This design was run with a modified .lib file in place of the original IHP SG13G2 PDK's. Gate delays, capacitances and power were changed (see the excerpt below), so these are not the results of the original IHP SG13G2. The PDK's .lef, .gds and wire RC files are unchanged.

===== src/rtl/out_capture_fifo.sv =====
// Captures each change of the processor result bus into a show-ahead FIFO, with drop accounting.
// Latency: a value sampled on edge N is presented on m_data/m_valid right after edge N.
// Backpressure: valid/ready drain; when full without a concurrent pop, new samples are dropped and counted.
module sync_fifo #(
    parameter int DATA_W = 32,
    parameter int DEPTH  = 16,
    parameter int ADDR_W = 4
) (
    input  logic              clk,
    input  logic              rst,
    input  logic              push_vld,
    input  logic [DATA_W-1:0] push_dat,
    input  logic              pop_rdy,
    output logic              pop_vld,
    output logic [DATA_W-1:0] pop_dat,
    output logic [ADDR_W:0]   cnt,
    output logic              full
);
    localparam logic [ADDR_W:0] DEPTH_C = (ADDR_W+1)'(DEPTH);

    logic [DATA_W-1:0] mem [DEPTH];
    logic [ADDR_W-1:0] rd_ptr;
    logic [ADDR_W-1:0] wr_ptr;
    logic              pop_en;

    assign pop_vld = (cnt != '0);
    assign full    = (cnt == DEPTH_C);
    assign pop_en  = pop_vld && pop_rdy;
    // Storage is never cleared, so the head is masked while empty.
    assign pop_dat = pop_vld ? mem[rd_ptr] : '0;

    always_ff @(posedge clk) begin
        if (!rst && push_vld)
            mem[wr_ptr] <= push_dat;
    end

    always_ff @(posedge clk) begin
        if (rst) begin
            rd_ptr <= '0;
            wr_ptr <= '0;
            cnt    <= '0;
        end else begin
            if (push_vld)
                wr_ptr <= wr_ptr + 1'b1;
            if (pop_en)
                rd_ptr <= rd_ptr + 1'b1;
            case ({push_vld, pop_en})
                2'b10:   cnt <= cnt + 1'b1;
                2'b01:   cnt <= cnt - 1'b1;
                default: cnt <= cnt;
            endcase
        end
    end
endmodule

module out_capture_fifo #(
    parameter int DATA_W = 32,
    parameter int DEPTH  = 16,
    parameter int ADDR_W = 4,
    parameter int CNT_W  = 16
) (
    input  logic              clk,
    input  logic              rst,
    input  logic [DATA_W-1:0] cpu_out,
    input  logic              cap_en,
    output logic [DATA_W-1:0] m_data,
    output logic              m_valid,
    input  logic              m_ready,
    output logic [ADDR_W:0]   count,
    output logic              full,
    output logic              overflow,
    output logic [CNT_W-1:0]  drop_cnt,
    output logic              first_seen
);
    logic [DATA_W-1:0] last_val;
    logic              sample;
    logic              pop;
    logic              push;
    logic              drop;

    assign sample = cap_en && (!first_seen || (cpu_out != last_val));
    assign pop    = m_valid && m_ready;
    // A concurrent pop frees the slot, so a full FIFO can still accept.
    assign push   = sample && (!full || pop);
    assign drop   = sample && full && !pop;

    sync_fifo #(
        .DATA_W (DATA_W),
        .DEPTH  (DEPTH),
        .ADDR_W (ADDR_W)
    ) u_fifo (
        .clk      (clk),
        .rst      (rst),
        .push_vld (push),
        .push_dat (cpu_out),
        .pop_rdy  (m_ready),
        .pop_vld  (m_valid),
        .pop_dat  (m_data),
        .cnt      (count),
        .full     (full)
    );

    always_ff @(posedge clk) begin
        if (rst) begin
            last_val   <= '0;
            first_seen <= 1'b0;
            overflow   <= 1'b0;
            drop_cnt   <= '0;
        end else begin
            // last_val tracks every sample, dropped or not, so a held value drops only once.
            if (sample) begin
                last_val   <= cpu_out;
                first_seen <= 1'b1;
            end
            if (drop) begin
                overflow <= 1'b1;
                if (drop_cnt != '1)
                    drop_cnt <= drop_cnt + 1'b1;
            end
        end
    end
endmodule


===== config.mk =====
export PLATFORM = ihp-sg13g2
export DESIGN_NAME = out_capture_fifo
export DESIGN_NICKNAME = d
export VERILOG_FILES = /design/src/rtl/out_capture_fifo.sv
export SDC_FILE = /design/constraint.sdc
export NUM_CORES = 1
export LEC_CHECK = 0
export ABC_AREA = 1
export ABC_CLOCK_PERIOD_IN_PS = 1200
export BUFFER_PORTS_ARGS = -buffer_cell sg13g2_buf_2
export CAP_MARGIN = 20
export CELL_PAD_IN_SITES_DETAIL_PLACEMENT = 1
export CELL_PAD_IN_SITES_GLOBAL_PLACEMENT = 1
export CORE_MARGIN = 20
export CORE_UTILIZATION = 49
export CTS_BUF_LIST = sg13g2_buf_16
export CTS_CLUSTER_DIAMETER = 80
export DETAILED_ROUTE_END_ITERATION = 8
export LIB_FILES = /design/modified/sg13g2_stdcell_typ_1p20V_25C.lib
export MAX_ROUTING_LAYER = Metal4
export PLACE_DENSITY_LB_ADDON = 0.2
export SETUP_SLACK_MARGIN = 0.1
export SLEW_MARGIN = 25
export SYNTH_ARGS = -nofsm -noshare
export SYNTH_HDL_FRONTEND = slang
export SYNTH_HIERARCHICAL = 1
export SYNTH_SLANG_ARGS = --single-unit

===== constraint.sdc =====
create_clock -name clk -period 1.2 [get_ports clk]
set_input_delay 0.06 -clock clk [delete_from_list [all_inputs] [get_ports clk]]
set_output_delay 0.06 -clock clk [all_outputs]
set_load 0.01 [all_outputs]

===== ihp-sg13g2_excerpts/config.mk =====
# Some lines of ihp-sg13g2/config.mk
# The design's config.mk overrides what is set with ?=.
export DONT_USE_CELLS += \
sg13g2_lgcp_1 \
sg13g2_sighold \
sg13g2_slgcp_1 \
sg13g2_dfrbp_2
export CORE_MARGIN ?= 17.5
export PLACE_DENSITY ?= 0.65
export MIN_ROUTING_LAYER    ?= Metal2
export MAX_ROUTING_LAYER    ?= Metal5

===== ihp-sg13g2_excerpts/tech.lef =====
# Some lines of ihp-sg13g2/lef/sg13g2_tech.lef
LAYER Metal2
  TYPE ROUTING ;
  DIRECTION VERTICAL ;
  PITCH 0.48 ;
  WIDTH 0.20 ;
END Metal2
LAYER Metal3
  TYPE ROUTING ;
  DIRECTION HORIZONTAL ;
  PITCH 0.42 ;
  WIDTH 0.20 ;
END Metal3
LAYER Metal4
  TYPE ROUTING ;
  DIRECTION VERTICAL ;
  PITCH 0.48 ;
  WIDTH 0.20 ;
END Metal4
LAYER Metal5
  TYPE ROUTING ;
  DIRECTION HORIZONTAL ;
  PITCH 0.42 ;
  WIDTH 0.20 ;
END Metal5
# Some lines of ihp-sg13g2/lef/sg13g2_stdcell.lef
SITE CoreSite
  CLASS CORE ;
  SIZE 0.48 BY 3.78 ;
END CoreSite

===== ihp-sg13g2_excerpts/setRC.tcl =====
# Some lines of ihp-sg13g2/setRC.tcl
# Resistance in kohm and capacitance in pF, per um of wire. Final timing uses extracted values instead.
set_layer_rc -layer Metal2 -resistance 2.53519E-03 -capacitance 1.69121E-04
set_layer_rc -layer Metal3 -resistance 1.54329E-03 -capacitance 1.82832E-04
set_layer_rc -layer Metal4 -resistance 6.31424E-04 -capacitance 1.66454E-04
set_layer_rc -layer Metal5 -resistance 6.84051E-04 -capacitance 8.57431E-05
set_wire_rc -signal -resistance 2.07259E-03 -capacitance 1.73072E-04
set_wire_rc -clock -resistance 2.48603E-03 -capacitance 1.44812E-04

===== ihp-sg13g2_excerpts/modified/cells.lib =====
/* Modified .lib (not the original IHP SG13G2 values) */
/* An excerpt, not the whole library; the values are the modified ones that the flow read. Cells:
   for some kinds of gate, the type with the most total area after synthesis of run 1. Some cells of
   the worst setup path after layout of run 1 are included. Delay tables are given for some arcs of
   that path, cut to the rows and columns near its slews and loads. Of an arc's conditions, only
   those that set its delay on the path are kept. Further tables are examples, with their first few
   index points only. Everything else is left out. */
/* /design/modified/sg13g2_stdcell_typ_1p20V_25C.lib (modified) */
library (sg13g2_stdcell_typ_1p20V_25C) {
  delay_model : table_lookup;
  capacitive_load_unit (1,pf);
  leakage_power_unit : "1pW";
  time_unit : "1ns";
  voltage_unit : "1V";
  nom_voltage : 1.2;
  power_lut_template (POWER_7x7ds1) {
    variable_1 : input_transition_time;
    variable_2 : total_output_net_capacitance;
  }
  lu_table_template (TIMING_DELAY_7x7ds1) {
    variable_1 : input_net_transition;
    variable_2 : total_output_net_capacitance;
  }
  power_lut_template (passive_POWER_7x1ds1) {
    variable_1 : input_transition_time;
  }
  cell (sg13g2_a21oi_1) {
    area : 9.072;
    cell_leakage_power : 263.297;
    pin (Y) {
      direction : "output";
      function : "!((A1*A2)+B1)";
      timing () {
        related_pin : "B1";
        timing_sense : negative_unate;
        timing_type : combinational;
        when : "(A1 * !A2)";
        cell_rise (TIMING_DELAY_7x7ds1) {
          index_1 ("0.0186, 0.0966, 0.174");
          index_2 ("0.001, 0.0234");
          values ( \
            "0.0296487, 0.119181", \
            "0.0478877, 0.14279", \
            "0.0590021, 0.165304" \
          );
        }
      }
      internal_power () {
        related_pin : "B1";
        rise_power (POWER_7x7ds1) {
          index_1 ("0.0186, 0.0966, 0.174");
          index_2 ("0.001, 0.0234");
          values ( \
            "0.0019843, 0.00238021", \
            "0.00193171, 0.00216001", \
            "0.00206797, 0.00209228" \
          );
        }
      }
    }
    pin (A1) {
      direction : "input";
      capacitance : 0.0030742;
    }
    pin (A2) {
      direction : "input";
      capacitance : 0.00311048;
    }
    pin (B1) {
      direction : "input";
      capacitance : 0.00293586;
    }
  }
  cell (sg13g2_and2_1) {
    area : 9.072;
    cell_leakage_power : 239.441;
    pin (X) {
      direction : "output";
      function : "(A*B)";
      timing () {
        related_pin : "A";
        timing_sense : positive_unate;
        timing_type : combinational;
        cell_rise (TIMING_DELAY_7x7ds1) {
          index_1 ("0.0186, 0.0966, 0.174");
          index_2 ("0.001, 0.0234, 0.039");
          values ( \
            "0.0470712, 0.0959082, 0.126937", \
            "0.0699259, 0.119454, 0.150429", \
            "0.0849238, 0.135038, 0.166174" \
          );
        }
      }
    }
    pin (A) {
      direction : "input";
      capacitance : 0.00221203;
    }
    pin (B) {
      direction : "input";
      capacitance : 0.00220642;
    }
  }
  cell (sg13g2_buf_4) {
    area : 14.5152;
    cell_leakage_power : 354.222;
    pin (X) {
      direction : "output";
      function : "A";
    }
    pin (A) {
      direction : "input";
      capacitance : 0.00299874;
    }
  }
  cell (sg13g2_buf_8) {
    area : 23.5872;
    pin (X) {
      direction : "output";
      function : "A";
      timing () {
        related_pin : "A";
        timing_sense : positive_unate;
        timing_type : combinational;
        cell_rise (TIMING_DELAY_7x7ds1) {
          index_1 ("0.0186, 0.0966");
          index_2 ("0.001, 0.1872");
          values ( \
            "0.0296113, 0.0682168", \
            "0.0496496, 0.0888784" \
          );
        }
      }
    }
    pin (A) {
      direction : "input";
      capacitance : 0.00693828;
    }
  }
  cell (sg13g2_dfrbpq_1) {
    area : 48.9888;
    cell_leakage_power : 878.088;
    pin (Q) {
      direction : "output";
      function : "IQ";
    }
    pin (CLK) {
      direction : "input";
      capacitance : 0.00293586;
      internal_power () {
        rise_power (passive_POWER_7x1ds1) {
          index_1 ("0.0186, 0.0966, 0.174");
          values ( \
            "0.00894791, 0.00863501, 0.00865639" \
          );
        }
      }
    }
    pin (D) {
      direction : "input";
      capacitance : 0.0015048;
    }
    pin (RESET_B) {
      direction : "input";
      capacitance : 0.00539186;
    }
    ff (IQ,IQN) {
      clear : "RESET_B'";
      clocked_on : "CLK";
      next_state : "D";
    }
  }
  cell (sg13g2_dfrbpq_2) {
    area : 50.8032;
    pin (Q) {
      direction : "output";
      function : "IQ";
      timing () {
        related_pin : "CLK";
        timing_sense : non_unate;
        timing_type : rising_edge;
        cell_rise (TIMING_DELAY_7x7ds1) {
          index_1 ("0.0186, 0.0966");
          index_2 ("0.001, 0.0468");
          values ( \
            "0.0937882, 0.133977", \
            "0.114816, 0.155" \
          );
        }
      }
    }
    pin (CLK) {
      direction : "input";
      capacitance : 0.0029458;
    }
    pin (D) {
      direction : "input";
      capacitance : 0.00150868;
    }
    pin (RESET_B) {
      direction : "input";
      capacitance : 0.00543856;
    }
    ff (IQ,IQN) {
      clear : "RESET_B'";
      clocked_on : "CLK";
      next_state : "D";
    }
  }
  cell (sg13g2_inv_1) {
    area : 5.4432;
    cell_leakage_power : 132.307;
    pin (Y) {
      direction : "output";
      function : "!(A)";
    }
    pin (A) {
      direction : "input";
      capacitance : 0.00301082;
    }
  }
  cell (sg13g2_inv_2) {
    area : 7.2576;
    pin (Y) {
      direction : "output";
      function : "!(A)";
      timing () {
        related_pin : "A";
        timing_sense : negative_unate;
        timing_type : combinational;
        cell_rise (TIMING_DELAY_7x7ds1) {
          index_1 ("0.0186, 0.0966");
          index_2 ("0.001, 0.0468");
          values ( \
            "0.00965617, 0.0455231", \
            "0.0181783, 0.0684266" \
          );
        }
      }
    }
    pin (A) {
      direction : "input";
      capacitance : 0.00595862;
    }
  }
  cell (sg13g2_nand2_1) {
    area : 7.2576;
    cell_leakage_power : 165.741;
    pin (Y) {
      direction : "output";
      function : "!(A*B)";
    }
    pin (A) {
      direction : "input";
      capacitance : 0.00271277;
    }
    pin (B) {
      direction : "input";
      capacitance : 0.00279943;
    }
  }
  cell (sg13g2_nand2_2) {
    area : 10.8864;
    pin (Y) {
      direction : "output";
      function : "!(A*B)";
      timing () {
        related_pin : "A";
        timing_sense : negative_unate;
        timing_type : combinational;
        cell_fall (TIMING_DELAY_7x7ds1) {
          index_1 ("0.0186, 0.0966, 0.174");
          index_2 ("0.001, 0.0468, 0.078");
          values ( \
            "0.0255383, 0.118208, 0.179386", \
            "0.0447711, 0.156294, 0.218216", \
            "0.0556226, 0.189376, 0.255096" \
          );
        }
      }
    }
    pin (A) {
      direction : "input";
      capacitance : 0.00525612;
    }
    pin (B) {
      direction : "input";
      capacitance : 0.00537034;
    }
  }
  cell (sg13g2_nor2_1) {
    area : 7.2576;
    cell_leakage_power : 87.0697;
    pin (Y) {
      direction : "output";
      function : "!(A+B)";
      internal_power () {
        related_pin : "B";
        rise_power (POWER_7x7ds1) {
          index_1 ("0.0186, 0.0966");
          index_2 ("0.001, 0.0234, 0.039");
          values ( \
            "0.00231879, 0.0027525, 0.0027551", \
            "0.0022322, 0.00248956, 0.00252643" \
          );
        }
      }
    }
    pin (A) {
      direction : "input";
      capacitance : 0.00307109;
    }
    pin (B) {
      direction : "input";
      capacitance : 0.00294825;
    }
  }
  cell (sg13g2_nor3_2) {
    area : 16.3296;
    pin (Y) {
      direction : "output";
      function : "!(A+B+C)";
      timing () {
        related_pin : "A";
        timing_sense : negative_unate;
        timing_type : combinational;
        cell_fall (TIMING_DELAY_7x7ds1) {
          index_1 ("0.0186, 0.0966");
          index_2 ("0.001, 0.0468");
          values ( \
            "0.0141872, 0.0437804", \
            "0.0305713, 0.0692669" \
          );
        }
      }
    }
    pin (A) {
      direction : "input";
      capacitance : 0.00581729;
    }
    pin (B) {
      direction : "input";
      capacitance : 0.00580932;
    }
    pin (C) {
      direction : "input";
      capacitance : 0.00562757;
    }
  }
  cell (sg13g2_o21ai_1) {
    area : 9.072;
    cell_leakage_power : 217.821;
    pin (Y) {
      direction : "output";
      function : "!((A1+A2)*B1)";
      timing () {
        related_pin : "A1";
        timing_sense : negative_unate;
        timing_type : combinational;
        cell_rise (TIMING_DELAY_7x7ds1) {
          index_1 ("0.0186, 0.0966, 0.174");
          index_2 ("0.001, 0.0234");
          values ( \
            "0.0334207, 0.111813", \
            "0.0476741, 0.128016", \
            "0.056942, 0.141882" \
          );
        }
      }
    }
    pin (A1) {
      direction : "input";
      capacitance : 0.00357384;
    }
    pin (A2) {
      direction : "input";
      capacitance : 0.00354104;
    }
    pin (B1) {
      direction : "input";
      capacitance : 0.00340221;
    }
  }
  cell (sg13g2_or4_1) {
    area : 14.5152;
    cell_leakage_power : 201.057;
    pin (X) {
      direction : "output";
      function : "(A+B+C+D)";
      timing () {
        related_pin : "A";
        timing_sense : positive_unate;
        timing_type : combinational;
        cell_rise (TIMING_DELAY_7x7ds1) {
          index_1 ("0.0186, 0.0966");
          index_2 ("0.001, 0.0234, 0.039");
          values ( \
            "0.045934, 0.0932899, 0.123336", \
            "0.0752284, 0.12248, 0.152536" \
          );
        }
      }
    }
    pin (A) {
      direction : "input";
      capacitance : 0.00253609;
    }
    pin (B) {
      direction : "input";
      capacitance : 0.00244721;
    }
    pin (C) {
      direction : "input";
      capacitance : 0.0024151;
    }
    pin (D) {
      direction : "input";
      capacitance : 0.00233464;
    }
  }
  cell (sg13g2_tiehi) {
    area : 7.2576;
    cell_leakage_power : 92.9058;
    pin (L_HI) {
      direction : "output";
      function : "1";
    }
  }
  cell (sg13g2_xor2_1) {
    area : 14.5152;
    cell_leakage_power : 199.602;
    pin (X) {
      direction : "output";
      function : "(A^B)";
      timing () {
        related_pin : "A";
        timing_sense : positive_unate;
        timing_type : combinational;
        when : "!B";
        cell_rise (TIMING_DELAY_7x7ds1) {
          index_1 ("0.0186, 0.0966");
          index_2 ("0.001, 0.0234");
          values ( \
            "0.0632152, 0.180963", \
            "0.0956578, 0.21281" \
          );
        }
      }
    }
    pin (A) {
      direction : "input";
      capacitance : 0.0042515;
    }
    pin (B) {
      direction : "input";
      capacitance : 0.00380035;
    }
  }
}

(results with the modified .lib)
# --- The excerpt's cells in the synthesized netlist of run 1 ---
synth_cells_by_type:
  columns: ["cell_type", "count", "total_area_um2"]
  rows:
  - ["dfrbpq_1", 579, 28364.5]
  - ["a21oi_1", 625, 5670.0]
  - ["nor2_1", 761, 5523.0]
  - ["o21ai_1", 154, 1397.1]
  - ["inv_1", 215, 1170.3]
  - ["buf_4", 74, 1074.1]
  - ["nor3_2", 25, 408.2]
  - ["buf_8", 15, 353.8]
  - ["nand2_1", 28, 203.2]
  - ["xor2_1", 12, 174.2]
  - ["nand2_2", 5, 54.4]
  - ["inv_2", 6, 43.5]
  - ["or4_1", 1, 14.5]
  - ["tiehi", 2, 14.5]
  - ["and2_1", 1, 9.1]
  - ["other types (16)", 839, 7620.1]
  - ["all cells", 3342, 52094.7]

# --- Cell delays on the worst setup path of the routed design of run 1 ---
# With extracted wires. A load is pins plus wire; the timer also models wire resistance, so a delay can differ from the table's value at that load.
layout_path_start:
  kind: "reg-to-reg"
  launch_clock_arrival_ns: 0.1544
layout_arcs:
  columns: ["cell_type", "pins", "edges", "input_wire_delay_ns", "input_transition_ns", "fanout", "output_load_pF", "cell_delay_ns"]
  rows:
  - ["dfrbpq_2", "CLK to Q", "rise to rise", 0.0000, 0.0130, 2, 0.0115, 0.1014]
  - ["xor2_1", "A to X", "rise to rise", 0.0002, 0.0208, 1, 0.0222, 0.1754]
  - ["nor4_1", "A to Y", "rise to fall", 0.0007, 0.1803, 1, 0.0033, 0.0514]
  - ["nand3_1", "A to Y", "fall to rise", 0.0000, 0.0331, 1, 0.0077, 0.0461]
  - ["nor3_2", "A to Y", "rise to fall", 0.0001, 0.0453, 2, 0.0092, 0.0256]
  - ["nor2_2", "A to Y", "fall to rise", 0.0001, 0.0183, 2, 0.0103, 0.0361]
  - ["inv_2", "A to Y", "rise to fall", 0.0001, 0.0321, 2, 0.0294, 0.0303]
  - ["nor2_2", "B to Y", "fall to rise", 0.0009, 0.0284, 2, 0.0198, 0.0496]
  - ["nand2_2", "A to Y", "rise to fall", 0.0003, 0.0547, 2, 0.0189, 0.0738]
  - ["inv_2", "A to Y", "fall to rise", 0.0002, 0.0650, 3, 0.0146, 0.0278]
  - ["nand3_1", "A to Y", "rise to fall", 0.0002, 0.0235, 1, 0.0043, 0.0604]
  - ["buf_2", "A to X", "fall to fall", 0.0000, 0.0575, 3, 0.0159, 0.0525]
  - ["buf_2", "A to X", "fall to fall", 0.0004, 0.0197, 2, 0.0180, 0.0446]
  - ["buf_2", "A to X", "fall to fall", 0.0004, 0.0209, 1, 0.0142, 0.0422]
  - ["nor2_2", "A to Y", "fall to rise", 0.0003, 0.0179, 3, 0.0134, 0.0410]
  - ["buf_2", "A to X", "rise to rise", 0.0001, 0.0410, 1, 0.0083, 0.0414]
  - ["buf_8", "A to X", "rise to rise", 0.0001, 0.0154, 6, 0.0668, 0.0413]
  - ["buf_1", "A to X", "rise to rise", 0.0028, 0.0244, 1, 0.0031, 0.0310]
  - ["buf_1", "A to X", "rise to rise", 0.0000, 0.0121, 4, 0.0192, 0.0529]
  - ["nor2_1", "B to Y", "rise to fall", 0.0003, 0.0452, 1, 0.0041, 0.0202]
  - ["a21oi_1", "B1 to Y", "fall to rise", 0.0000, 0.0138, 1, 0.0046, 0.0427]
layout_capture:
  arrival_ns: 1.2494
  required_ns: 1.2862
  path_slack_ns: 0.0368

(results with the modified .lib)
==> impl_metrics.csv, run 1 <==
group,metric,value,unit
drt,via_per_inst,6.23,
floorplan,row_count,85,
synthesis,synth_cells,3342,
timing,tns,0,ns
power,power_density,743,nW/um^2
placed_design,pre_cts_ws,-0.0524,ns
drt,dr.pass1.iters,5,
global_routing,grt.busiest_layer,"Metal2",
power,p_leak,3.48,uW
timing,min_period_over_period,96.9,%
worst_setup_path,worstPathArrival,1.25,ns
clock_network,htree_levels,4,
drt,drt-total-wl,149000,um
timing,whs,0.0685,ns
final_layout,num-nets-final,4471,
global_routing,grtUsagemetal3,19.0,%
drt,dr.first_iter.drc_count,1837,
worst_setup_path,critPathMostFrequentCell,"buf_2",
hold_path,hold_depth,4,
final_layout,seqCellArea,28400,sq um
synthesis,synth_warnings,4,
global_routing,grt_pass1_wl,194000,um
power,p_total,50400,uW
worst_setup_path,crit_slowest_cell,"xor2_1",
final_layout,area_growth,30.3,%
worst_setup_path,crit_type,"reg2reg",
clock_network,cts_tree,"built",
synthesis,ys.flop_type,"dfrbpq_1",
global_routing,grt_max_degree,17,
clock_network,cts-root-buf,"buf_16",
hold_path,holdCritPathClass,"in2reg",
clock_network,clk_pin_slew,0.01,ns
worst_setup_path,r2r_start,"last_val[21]",
worst_setup_path,cp-start-kind,"flip-flop",
placed_design,hpwl,96900,um
timing,min_period,1.16,ns
clock_network,cts.sinks,579,
timing,setup_viol,0,
drt,detail_route.wl_per_cell,33.5,um
floorplan,die_h,366,um
synthesis,synthDistinctLibCells,31,
final_layout,drive_gt1_share,16.1,%
outcome,violations,"max-fanout violations",
worst_setup_path,critPathCaptureType,"flip-flop",
worst_setup_path,crit_fanout,6,
worst_setup_path,cpPeakStageDelay,0.18,ns
final_layout,final_area,67900,sq um
timing,drv_fanout,1,
global_routing,metal2_usage,30.9,%
floorplan,die_w,366,um
clock_network,clockBufferDepth,3,
synthesis,synth_seq_area_share,54.4,%
global_routing,first_global_vias,26800,
placed_design,io_buffers,92,
run,maxCapViolCount,0,
clock_network,clock_latency,0.16,ns
drt,dr_total_vias,27700,
floorplan,pin_count,93,
worst_setup_path,worst_r2r_path_depth,20,
timing,hold_viol_final,0,
drt,drcViolationCount,0,
power,ir_drop,16.5,mV
final_layout,n_antenna_cell,0,
worst_setup_path,crit_chain,"xor2_1, nor4_1, nand3_1, nor3_2, nor2_2, inv_2, nor2_2, nand2_2, inv_2, nand3_1, buf_2, buf_2, buf_2, nor2_2, buf_2, buf_8, buf_1, buf_1, nor2_1, a21oi_1",
final_layout,multi_input_area,20400,sq um
floorplan,well_tap_count,0,
clock_network,numCtsBuffers,90,
final_layout,fillers,6765,
drt,drtAntennaViolNets,0,
timing,fin_skew,0.00844,ns
timing,fin_ws,0.0368,ns
synthesis,synth_area,52100,sq um
global_routing,grt_use_metal4,0.316,%
timing,rsz0062_at_grt,"true",
hold_path,hold_end,"last_val[16]",
timing,tightest_slew,0.230,ns
floorplan,start_util,49.8,%
hold_path,holdCritStartpoint,"cpu_out[16]",
timing,maxSlewHeadroom,90.8,%
worst_setup_path,reg2reg_slack,0.04,ns
worst_setup_path,r2r_end,"u_fifo/mem[9][24]",
global_routing,antenna_found_initial,0,
global_routing,grt.total_usage,16.9,%
synthesis,syn_avg_cell_area,15.6,sq um
placed_design,gp_congestion,0.617,
floorplan,core_area,105000,sq um
placed_design,placed_area,57800,sq um
global_routing,grt-ovfl-total,0,
synthesis,ys_ff_latch,579,
floorplan,dieArea,134000,sq um
timing,fmax,860,MHz
outcome,outcome,"finished, violations left",
timing,maxSlewViolCount,0,
worst_setup_path,required,1.29,ns
[flip-flops by register name, indices dropped and copies added, names as in the netlist, named ones only]
register / count
u_fifo/wr_ptr: 4
first_seen: 1
u_fifo/cnt: 5
last_val: 32
overflow: 1
u_fifo/mem: 512
u_fifo/rd_ptr: 4
drop_cnt: 16
[layout make-up]
type / count / area share (%)
clock buffer: 98 / 6.55
inverter: 222 / 1.82
multi-input combinational: 2258 / 30.1
sequential: 579 / 41.8
tie: 579 / 6.19
timing repair buffer: 705 / 13.6
[per-stage QoR]
step / utilization [%] / cells
6_report: 64.9 / 4441
5_1_grt: 64.9 / 4441
4_1_cts: 60.3 / 4348
3_5_place_dp: 55.3 / 4210
3_3_place_gp: 55.3 / 4210
2_1_floorplan: - / 3919
[critical path, delay by kind of cell (launching register included)]
| kind | cells | cell delay, ns |
|---|---|---|
| compound gates | 1 | 0.04 |
| simple gates | 9 | 0.41 |
| flops | 1 | 0.10 |
| buf+inv | 9 | 0.35 |
| xor+xnor | 1 | 0.18 |
[metal layers]
| metal | part of all wire (%) | wire, um | vias to the layer above |
|---|---|---|---|
| Metal1 | - | - | 13100 |
| Metal2 | 54 | 80200 | 13400 |
| Metal3 | 40 | 59100 | 1179 |
| Metal4 | 6.4 | 9460 | 0 |
| Metal5 | 0 | 0 | - |
[repair_timing]
action / CTS / global route
pin swaps: 9 / 26
hold buffers: 24 / 0
hold endpoints to repair: 41 / 0
endpoints found under the setup margin: 500 / 539
gates resized for setup: 85 / 580
setup buffers: 16 / 93
[where the power goes]
part / switching [uW] / total [uW] / internal (uW)
Sequential: 928 / 24600 / 23700
Combinational: 5280 / 8400 / 3120
Clock: 5960 / 17400 / 11400
Total: 12200 / 50400 / 38200
[worst max-delay path by stage]
stage / startpoint / end / slack (ns) / depth (start not counted)
floorplan: last_val[31] / u_fifo/cnt[4] / 0.23 / 20
global placement: cpu_out[23] / u_fifo/mem[1][31] / -0.007 / 17
detailed placement: cpu_out[23] / u_fifo/mem[1][31] / -0.05 / 17
CTS: last_val[21] / u_fifo/mem[1][28] / 0.09 / 18
global route: u_fifo/cnt[3] / u_fifo/mem[9][24] / -0.03 / 20
finish: last_val[21] / u_fifo/mem[9][24] / 0.04 / 20
[synth_stat cells (5+ instances only)]
master | instances | share of area (%)
nor2_1 | 761 | 11
dfrbpq_1 | 579 | 54
buf_2 | 76 | 1.3
o21ai_1 | 154 | 2.7
inv_2 | 6 | 0.084
nor3_2 | 25 | 0.78
nor2b_1 | 190 | 3.3
xnor2_1 | 11 | 0.31
buf_1 | 115 | 1.6
nor4_1 | 5 | 0.10
a22oi_1 | 9 | 0.19
nand2_2 | 5 | 0.10
nor3_1 | 407 | 7.1
nand2_1 | 28 | 0.39
inv_1 | 215 | 2.2
xor2_1 | 12 | 0.33
nor2_2 | 11 | 0.23
buf_8 | 15 | 0.68
a21oi_1 | 625 | 11
buf_4 | 74 | 2.1
[logic make-up (layout without fill, tap and decap cells)]
family	after synthesis	count (layout)	share of synthesized area, %
buffers and inverters	503	1025	8.10
flip-flops	579	579	54.4
XOR/XNOR	23	23	0.641
AO/OA/AOI/OAI	789	789	13.8
other	2	579	0.0279
AND/OR/NAND/NOR	1446	1446	23.0
[placed cells by master (no fill, tap or decap), types with 2 or more instances in the layout]
cell	n
nor2_1	680
tiehi	579
dfrbpq_1	575
a21oi_1	539
nor3_1	395
buf_1	321
inv_1	210
buf_2	199
nor2b_1	190
o21ai_1	154
buf_16	149
nor2_2	92
a21oi_2	87
buf_8	87
nor3_2	37
dlygate4sd3_1	24
buf_4	23
nand2_1	17
nand2_2	16
xor2_1	12
xnor2_1	11
inv_2	10
a22oi_1	9
nor4_2	5
nor4_1	4
nor2b_2	4
dfrbpq_2	4
nand3_1	2
inv_4	2
Note: power is estimated with default switching activity, not from simulation.
==> inputs of run 2 (changes only) <==
--- a/config.mk
+++ b/config.mk
@@ -6,7 +6,7 @@
 export NUM_CORES = 1
 export LEC_CHECK = 0
 export ABC_AREA = 1
-export ABC_CLOCK_PERIOD_IN_PS = 1200
+export ABC_CLOCK_PERIOD_IN_PS = 1280
 export BUFFER_PORTS_ARGS = -buffer_cell sg13g2_buf_2
 export CAP_MARGIN = 20
 export CELL_PAD_IN_SITES_DETAIL_PLACEMENT = 1
==> constraint.sdc (replaced) <==
create_clock -name clk -period 1.28 [get_ports clk]
set_input_delay 0.064 -clock clk [delete_from_list [all_inputs] [get_ports clk]]
set_output_delay 0.064 -clock clk [all_outputs]
set_load 0.01 [all_outputs]
(results with the modified .lib)
==> impl_metrics.csv, run 2 (synthesis gave the netlist of run 1 again) <==
group,metric,value,unit
timing,maxSlewViolCount,0,
outcome,violations,"max-fanout violations",
worst_setup_path,crit_type,"in2reg",
final_layout,final_area,63600,sq um
timing,tightest_slew,0.204,ns
floorplan,dieArea,134000,sq um
clock_network,cts.sinks,579,
floorplan,die_h,366,um
floorplan,start_util,49.8,%
worst_setup_path,endpoint,"u_fifo/mem[5][26]",
drt,dr.first_iter.drc_count,1363,
final_layout,layout_commonest_cell,"nor2_1",
worst_setup_path,cp_top_family,"buffers and inverters",
worst_setup_path,worst_r2r_path_depth,18,
timing,drv_fanout,1,
worst_setup_path,crit_slowest_cell,"dlygate4sd3_1",
clock_network,cts_tree,"built",
worst_setup_path,cp_num_cells,21,
clock_network,numCtsBuffers,90,
worst_setup_path,crit_chain,"dlygate4sd3_1, buf_2, inv_1, a22oi_1, nand2_1, nor3_1, nand2_2, nor3_2, nor2_2, inv_2, nor2_2, nand2_2, inv_1, nand3_1, buf_2, nor2_2, buf_1, buf_4, buf_2, nor2_1, a21oi_1",
global_routing,grt_max_degree,17,
worst_setup_path,r2r_start,"last_val[23]",
final_layout,reg.largest.list,"u_fifo/mem: 512 flops, last_val: 32 flops, drop_cnt: 16 flops",
timing,hold_viol_final,0,
drt,dr.pass1.iters,5,
worst_setup_path,worstSetupStartpoint,"cpu_out[11]",
hold_path,holdCritPathClass,"in2reg",
global_routing,grt.total_usage,17.1,%
placed_design,placed_area,57600,sq um
timing,fmax,845,MHz
timing,rsz0062_at_grt,"true",
final_layout,area_growth,22.2,%
global_routing,grt-ovfl-total,0,
global_routing,antenna_found_initial,0,
drt,dr_total_vias,25700,
timing,fin_skew,0.0119,ns
global_routing,grt_pass1_wl,196000,um
outcome,outcome,"finished, violations left",
timing,setup_viol,0,
placed_design,hpwl,96600,um
worst_setup_path,worstPathArrival,1.28,ns
floorplan,pin_count,93,
power,p_total,46400,uW
power,ir_drop,11.9,mV
drt,drtAntennaViolNets,0,
floorplan,well_tap_count,0,
final_layout,n_antenna_cell,0,
run,maxCapViolCount,0,
worst_setup_path,required,1.37,ns
final_layout,drive_gt1_share,11.1,%
final_layout,top_register,"u_fifo/mem",
timing,min_period_over_period,92.5,%
placed_design,dp.cells,4196,
placed_design,io_buffers,92,
floorplan,row_count,85,
worst_setup_path,path_buf_inv,9,
worst_setup_path,crit_fanout,8,
clock_network,clk_pin_slew,0.01,ns
power,p_leak,3.80,uW
worst_setup_path,r2r_end,"u_fifo/mem[5][26]",
power,power_density,728,nW/um^2
floorplan,core_area,105000,sq um
final_layout,layout.cells.non_filler,4373,
clock_network,htree_levels,4,
drt,via_per_inst,5.87,
worst_setup_path,cpPeakStageDelay,0.19,ns
drt,detail_route.wl_per_cell,29.8,um
clock_network,clockBufferDepth,3,
worst_setup_path,reg2reg_slack,0.13,ns
timing,min_period,1.18,ns
hold_path,hold_depth,4,
global_routing,first_global_vias,26800,
placed_design,gp_congestion,0.619,
final_layout,largest_register_ffs,512,
drt,drcViolationCount,0,
worst_setup_path,cp-start-kind,"input pin",
hold_path,holdCritStartpoint,"cpu_out[13]",
floorplan,die_w,366,um
timing,maxSlewHeadroom,91.9,%
clock_network,clock_latency,0.16,ns
worst_setup_path,critPathCaptureType,"flip-flop",
drt,drt-total-wl,130000,um
clock_network,cts-root-buf,"buf_16",
final_layout,num-nets-final,4401,
final_layout,final_cell_mix,"nor2_1, a21oi_1, tiehi, dfrbpq_1, nor3_1",
[run 2: worst min-delay path by stage]
stage,to,slack [ns]
after floorplan,drop_cnt[0],0.09
after global placement,u_fifo/rd_ptr[3],0.15
after detailed placement,u_fifo/mem[1][9],0.16
after CTS,drop_cnt[3],0.007
after global routing,last_val[12],0.005
final,u_fifo/mem[1][13],0.08
[run 2: where the power goes]
part           switching [uW]  total (uW)  internal (uW)
registers                 767       23000          22200
clock network            5420       16000          10600
logic                    4570        7350           2780
total                   10800       46400          35600
[run 2: final cells by class]
class	count	area, sq um
Clock buffer	97	4400
Clock inverter	3	20.0
Fill cell	7046	40900
Inverter	222	1230
Multi-Input combinational cell	2258	19700
Sequential cell	579	28400
Tie cell	579	4200
Timing Repair Buffer	635	5710
[run 2: routing by layer]
metal   routed length, um  track usage [%]  vias up
Metal3              54800             19.0      617
Metal1                  -                -    12900
Metal4               4780            0.436        0
Metal5                  0                -        -
Metal2              70500             31.5    12100
[run 2: metrics by stage]
step / setup TNS, ns / worst slack [ns] / util, % / hold slack (ns)
after detailed placement: -23.32 / -0.276 / 55.1 / 0.158
final: 0 / 0.0960 / 60.9 / 0.0776
after global placement: -10.67 / -0.231 / 55.1 / 0.154
after CTS: 0 / 0.104 / 60.1 / 0.00696
after global routing: 0 / 0.0476 / 60.9 / 0.00464
after floorplan: 0 / 0.309 / - / 0.0940
[run 2: repair_timing]
item                                    in CTS  in global routing
cloned                                       0                  0
endpoints found under the setup margin     509                493
setup buffers                               26                 24
hold buffers                                24                  3
pin swaps                                   12                 16
resized for setup                           57                145
endpoints found under the hold margin       42                  4
[run 2: tightest hold or removal path: stages]
cell and delay (ns):
buf_2 0.03, buf_1 0.06, nand2_2 0.04, o21ai_1 0.02
==> inputs of run 3 (changes only) <==
--- a/config.mk
+++ b/config.mk
@@ -11,6 +11,7 @@
 export CAP_MARGIN = 20
 export CELL_PAD_IN_SITES_DETAIL_PLACEMENT = 1
 export CELL_PAD_IN_SITES_GLOBAL_PLACEMENT = 1
+export CORE_ASPECT_RATIO = 0.5
 export CORE_MARGIN = 20
 export CORE_UTILIZATION = 49
 export CTS_BUF_LIST = sg13g2_buf_16
(results with the modified .lib)
==> impl_metrics.csv, run 3 (synthesis gave the netlist of run 1 again) <==
group,metric,value,unit
worst_setup_path,cpPeakStageDelay,0.19,ns
clock_network,cts.sinks,579,
drt,drtAntennaViolNets,0,
final_layout,reg.largest.list,"u_fifo/mem: 512 flops, last_val: 32 flops, drop_cnt: 16 flops",
placed_design,io_buffers,92,
final_layout,top_register,"u_fifo/mem",
global_routing,first_global_vias,26700,
placed_design,hpwl,98300,um
floorplan,die_w,501,um
drt,via_per_inst,5.93,
timing,min_period_over_period,96.7,%
power,seq_power_share,48.8,%
global_routing,grt-ovfl-total,0,
worst_setup_path,crit_slowest_cell,"dlygate4sd3_1",
placed_design,gp_congestion,0.602,
floorplan,die_h,271,um
worst_setup_path,path_buf_inv,10,
power,pwr-share-comb,16.8,%
timing,drv_fanout,1,
outcome,outcome,"finished, violations left",
final_layout,fillers,6729,
hold_path,holdCritPathClass,"in2reg",
timing,setup_viol,0,
floorplan,pin_count,93,
timing,maxSlewViolCount,0,
global_routing,grt_max_degree,17,
clock_network,numCtsBuffers,90,
worst_setup_path,critPathMostFrequentCell,"buf_2",
timing,tightest_slew,0.216,ns
power,clkPwrFrac,34.5,%
timing,hold_viol_final,0,
power,p_leak,3.56,uW
drt,detail_route.wl_per_cell,31.9,um
timing,maxSlewHeadroom,91.4,%
final_layout,layout_commonest_cell,"nor2_1",
worst_setup_path,crit_type,"in2reg",
worst_setup_path,worstPathArrival,1.32,ns
worst_setup_path,crit_chain,"dlygate4sd3_1, buf_2, xor2_1, nand2b_2, nor3_2, nand2_2, nor3_2, buf_2, nor2_2, inv_2, nor2_2, buf_2, nand2_2, buf_2, nor2_2, nand2_2, buf_2, nor2_2, buf_8, buf_16, buf_4, nor2_1, a21oi_1",
final_layout,area_growth,28.9,%
floorplan,well_tap_count,0,
final_layout,drive_gt1_share,16.4,%
timing,fin_skew,0.00810,ns
timing,min_period,1.24,ns
drt,dr.pass1.iters,5,
floorplan,core_area,105000,sq um
power,power_density,705,nW/um^2
placed_design,placed_area,58000,sq um
floorplan,dieArea,136000,sq um
final_layout,num-nets-final,4450,
clock_network,clock_latency,0.16,ns
clock_network,cts_tree,"built",
drt,dr_total_vias,26200,
run,maxCapViolCount,0,
worst_setup_path,critPathCaptureType,"flip-flop",
drt,drt-total-wl,141000,um
power,power.net_switching,11400,uW
power,ir_drop,12.1,mV
power,switching_share,24.1,%
final_layout,final_cell_mix,"nor2_1, tiehi, dfrbpq_1, a21oi_1, nor3_1",
final_layout,final_area,67200,sq um
worst_setup_path,required,1.36,ns
drt,dr.first_iter.drc_count,1521,
timing,fmax,808,MHz
outcome,violations,"max-fanout violations",
power,p_int,35900,uW
global_routing,grt_pass1_wl,196000,um
timing,rsz0062_at_grt,"true",
drt,drcViolationCount,0,
clock_network,cts-root-buf,"buf_16",
placed_design,dp.cells,4230,
final_layout,layout.cells.non_filler,4420,
final_layout,n_antenna_cell,0,
global_routing,grt.total_usage,16.8,%
worst_setup_path,cp-start-kind,"input pin",
worst_setup_path,cp_top_family,"buffers and inverters",
floorplan,row_count,60,
clock_network,htree_levels,4,
global_routing,antenna_found_initial,0,
floorplan,start_util,49.8,%
clock_network,clk_pin_slew,0.01,ns
worst_setup_path,crit_fanout,8,
final_layout,largest_register_ffs,512,
clock_network,clockBufferDepth,3,
final_layout,postLayoutCoreUtil,64.3,%
-- run 3: cell types whose count changed in the layout (fill, tap and decap cells not counted), sizes merged --
cell / previous run / this run
buf: 705 / 758
dlygate4sd3: 27 / 24
inv: 225 / 222
-- run 3: layer usage --
metal | track usage (%) | share of wire [%] | wire (um)
Metal5 | - | 0 | 0
Metal4 | 0.306 | 4.5 | 6380
Metal3 | 21.2 | 45 | 64100
Metal2 | 27.8 | 50 | 70400
-- run 3: timing repair --
item                                    CTS  global route
hold endpoints to repair                 48             0
resized for setup                        87           515
gates cloned                              0             0
pin swaps                                 9            35
endpoints found under the setup margin  557           547
setup buffers                            16            52
hold buffers                             24             0
-- run 3: final timing paths --
path,slack [ns],cells past startpoint,from,endpoint
max,0.04,23,cpu_out[23],u_fifo/mem[15][23]
min,0.08,2,rst,u_fifo/wr_ptr[1]
max reg2reg,0.07,19,last_val[27],u_fifo/mem[12][18]
min reg2reg,0.16,2,u_fifo/mem[1][11],u_fifo/mem[1][11]
-- run 3: per-stage QoR --
step	total power, uW	setup WS (ns)	hold slack, ns	TNS [ns]
4_1_cts	46700	0.0835	0.00536	0
3_3_place_gp	29900	-0.0257	0.154	-0.525
5_1_grt	48900	-0.0254	0.0463	-0.413
2_1_floorplan	27400	0.309	0.0940	0
3_5_place_dp	30200	-0.129	0.156	-8.09
6_report	47300	0.0428	0.0751	0
-- run 3: power by group through the flow --
| stage | clock, uW | sequential [uW] | combinational (uW) |
|---|---|---|---|
| finish | 16300 | 23100 | 7930 |
| global route | 17000 | 23200 | 8730 |
| CTS | 16300 | 23000 | 7380 |
| detailed placement | 0 | 23000 | 7200 |
| global placement | 0 | 23000 | 6910 |
| floorplan | 0 | 22700 | 4640 |
-- run 3: final cells by class --
cell class	count	area [sq um]	share of cell area, %
inverters	222	1250	1.86
multi-input cells	2258	20700	30.7
flip-flops and latches	579	28400	42.2
tie cells	579	4200	6.26
clock buffers	98	4450	6.62
repair buffers	684	8240	12.3
-- run 3: worst reg2reg max path, stage delays in order (launching register included) --
cell,delay [ns]
dfrbpq_2,0.10
xor2_1,0.18
nor4_2,0.06
nand3_1,0.04
nor3_2,0.04
buf_2,0.05
nor2_2,0.03
inv_2,0.02
nor2_2,0.03
buf_2,0.05
buf_8,0.04
inv_8,0.01
nor3_2,0.05
inv_2,0.04
buf_8,0.04
nor3_1,0.12
buf_2,0.10
buf_2,0.08
nor2_1,0.03
a21oi_1,0.04
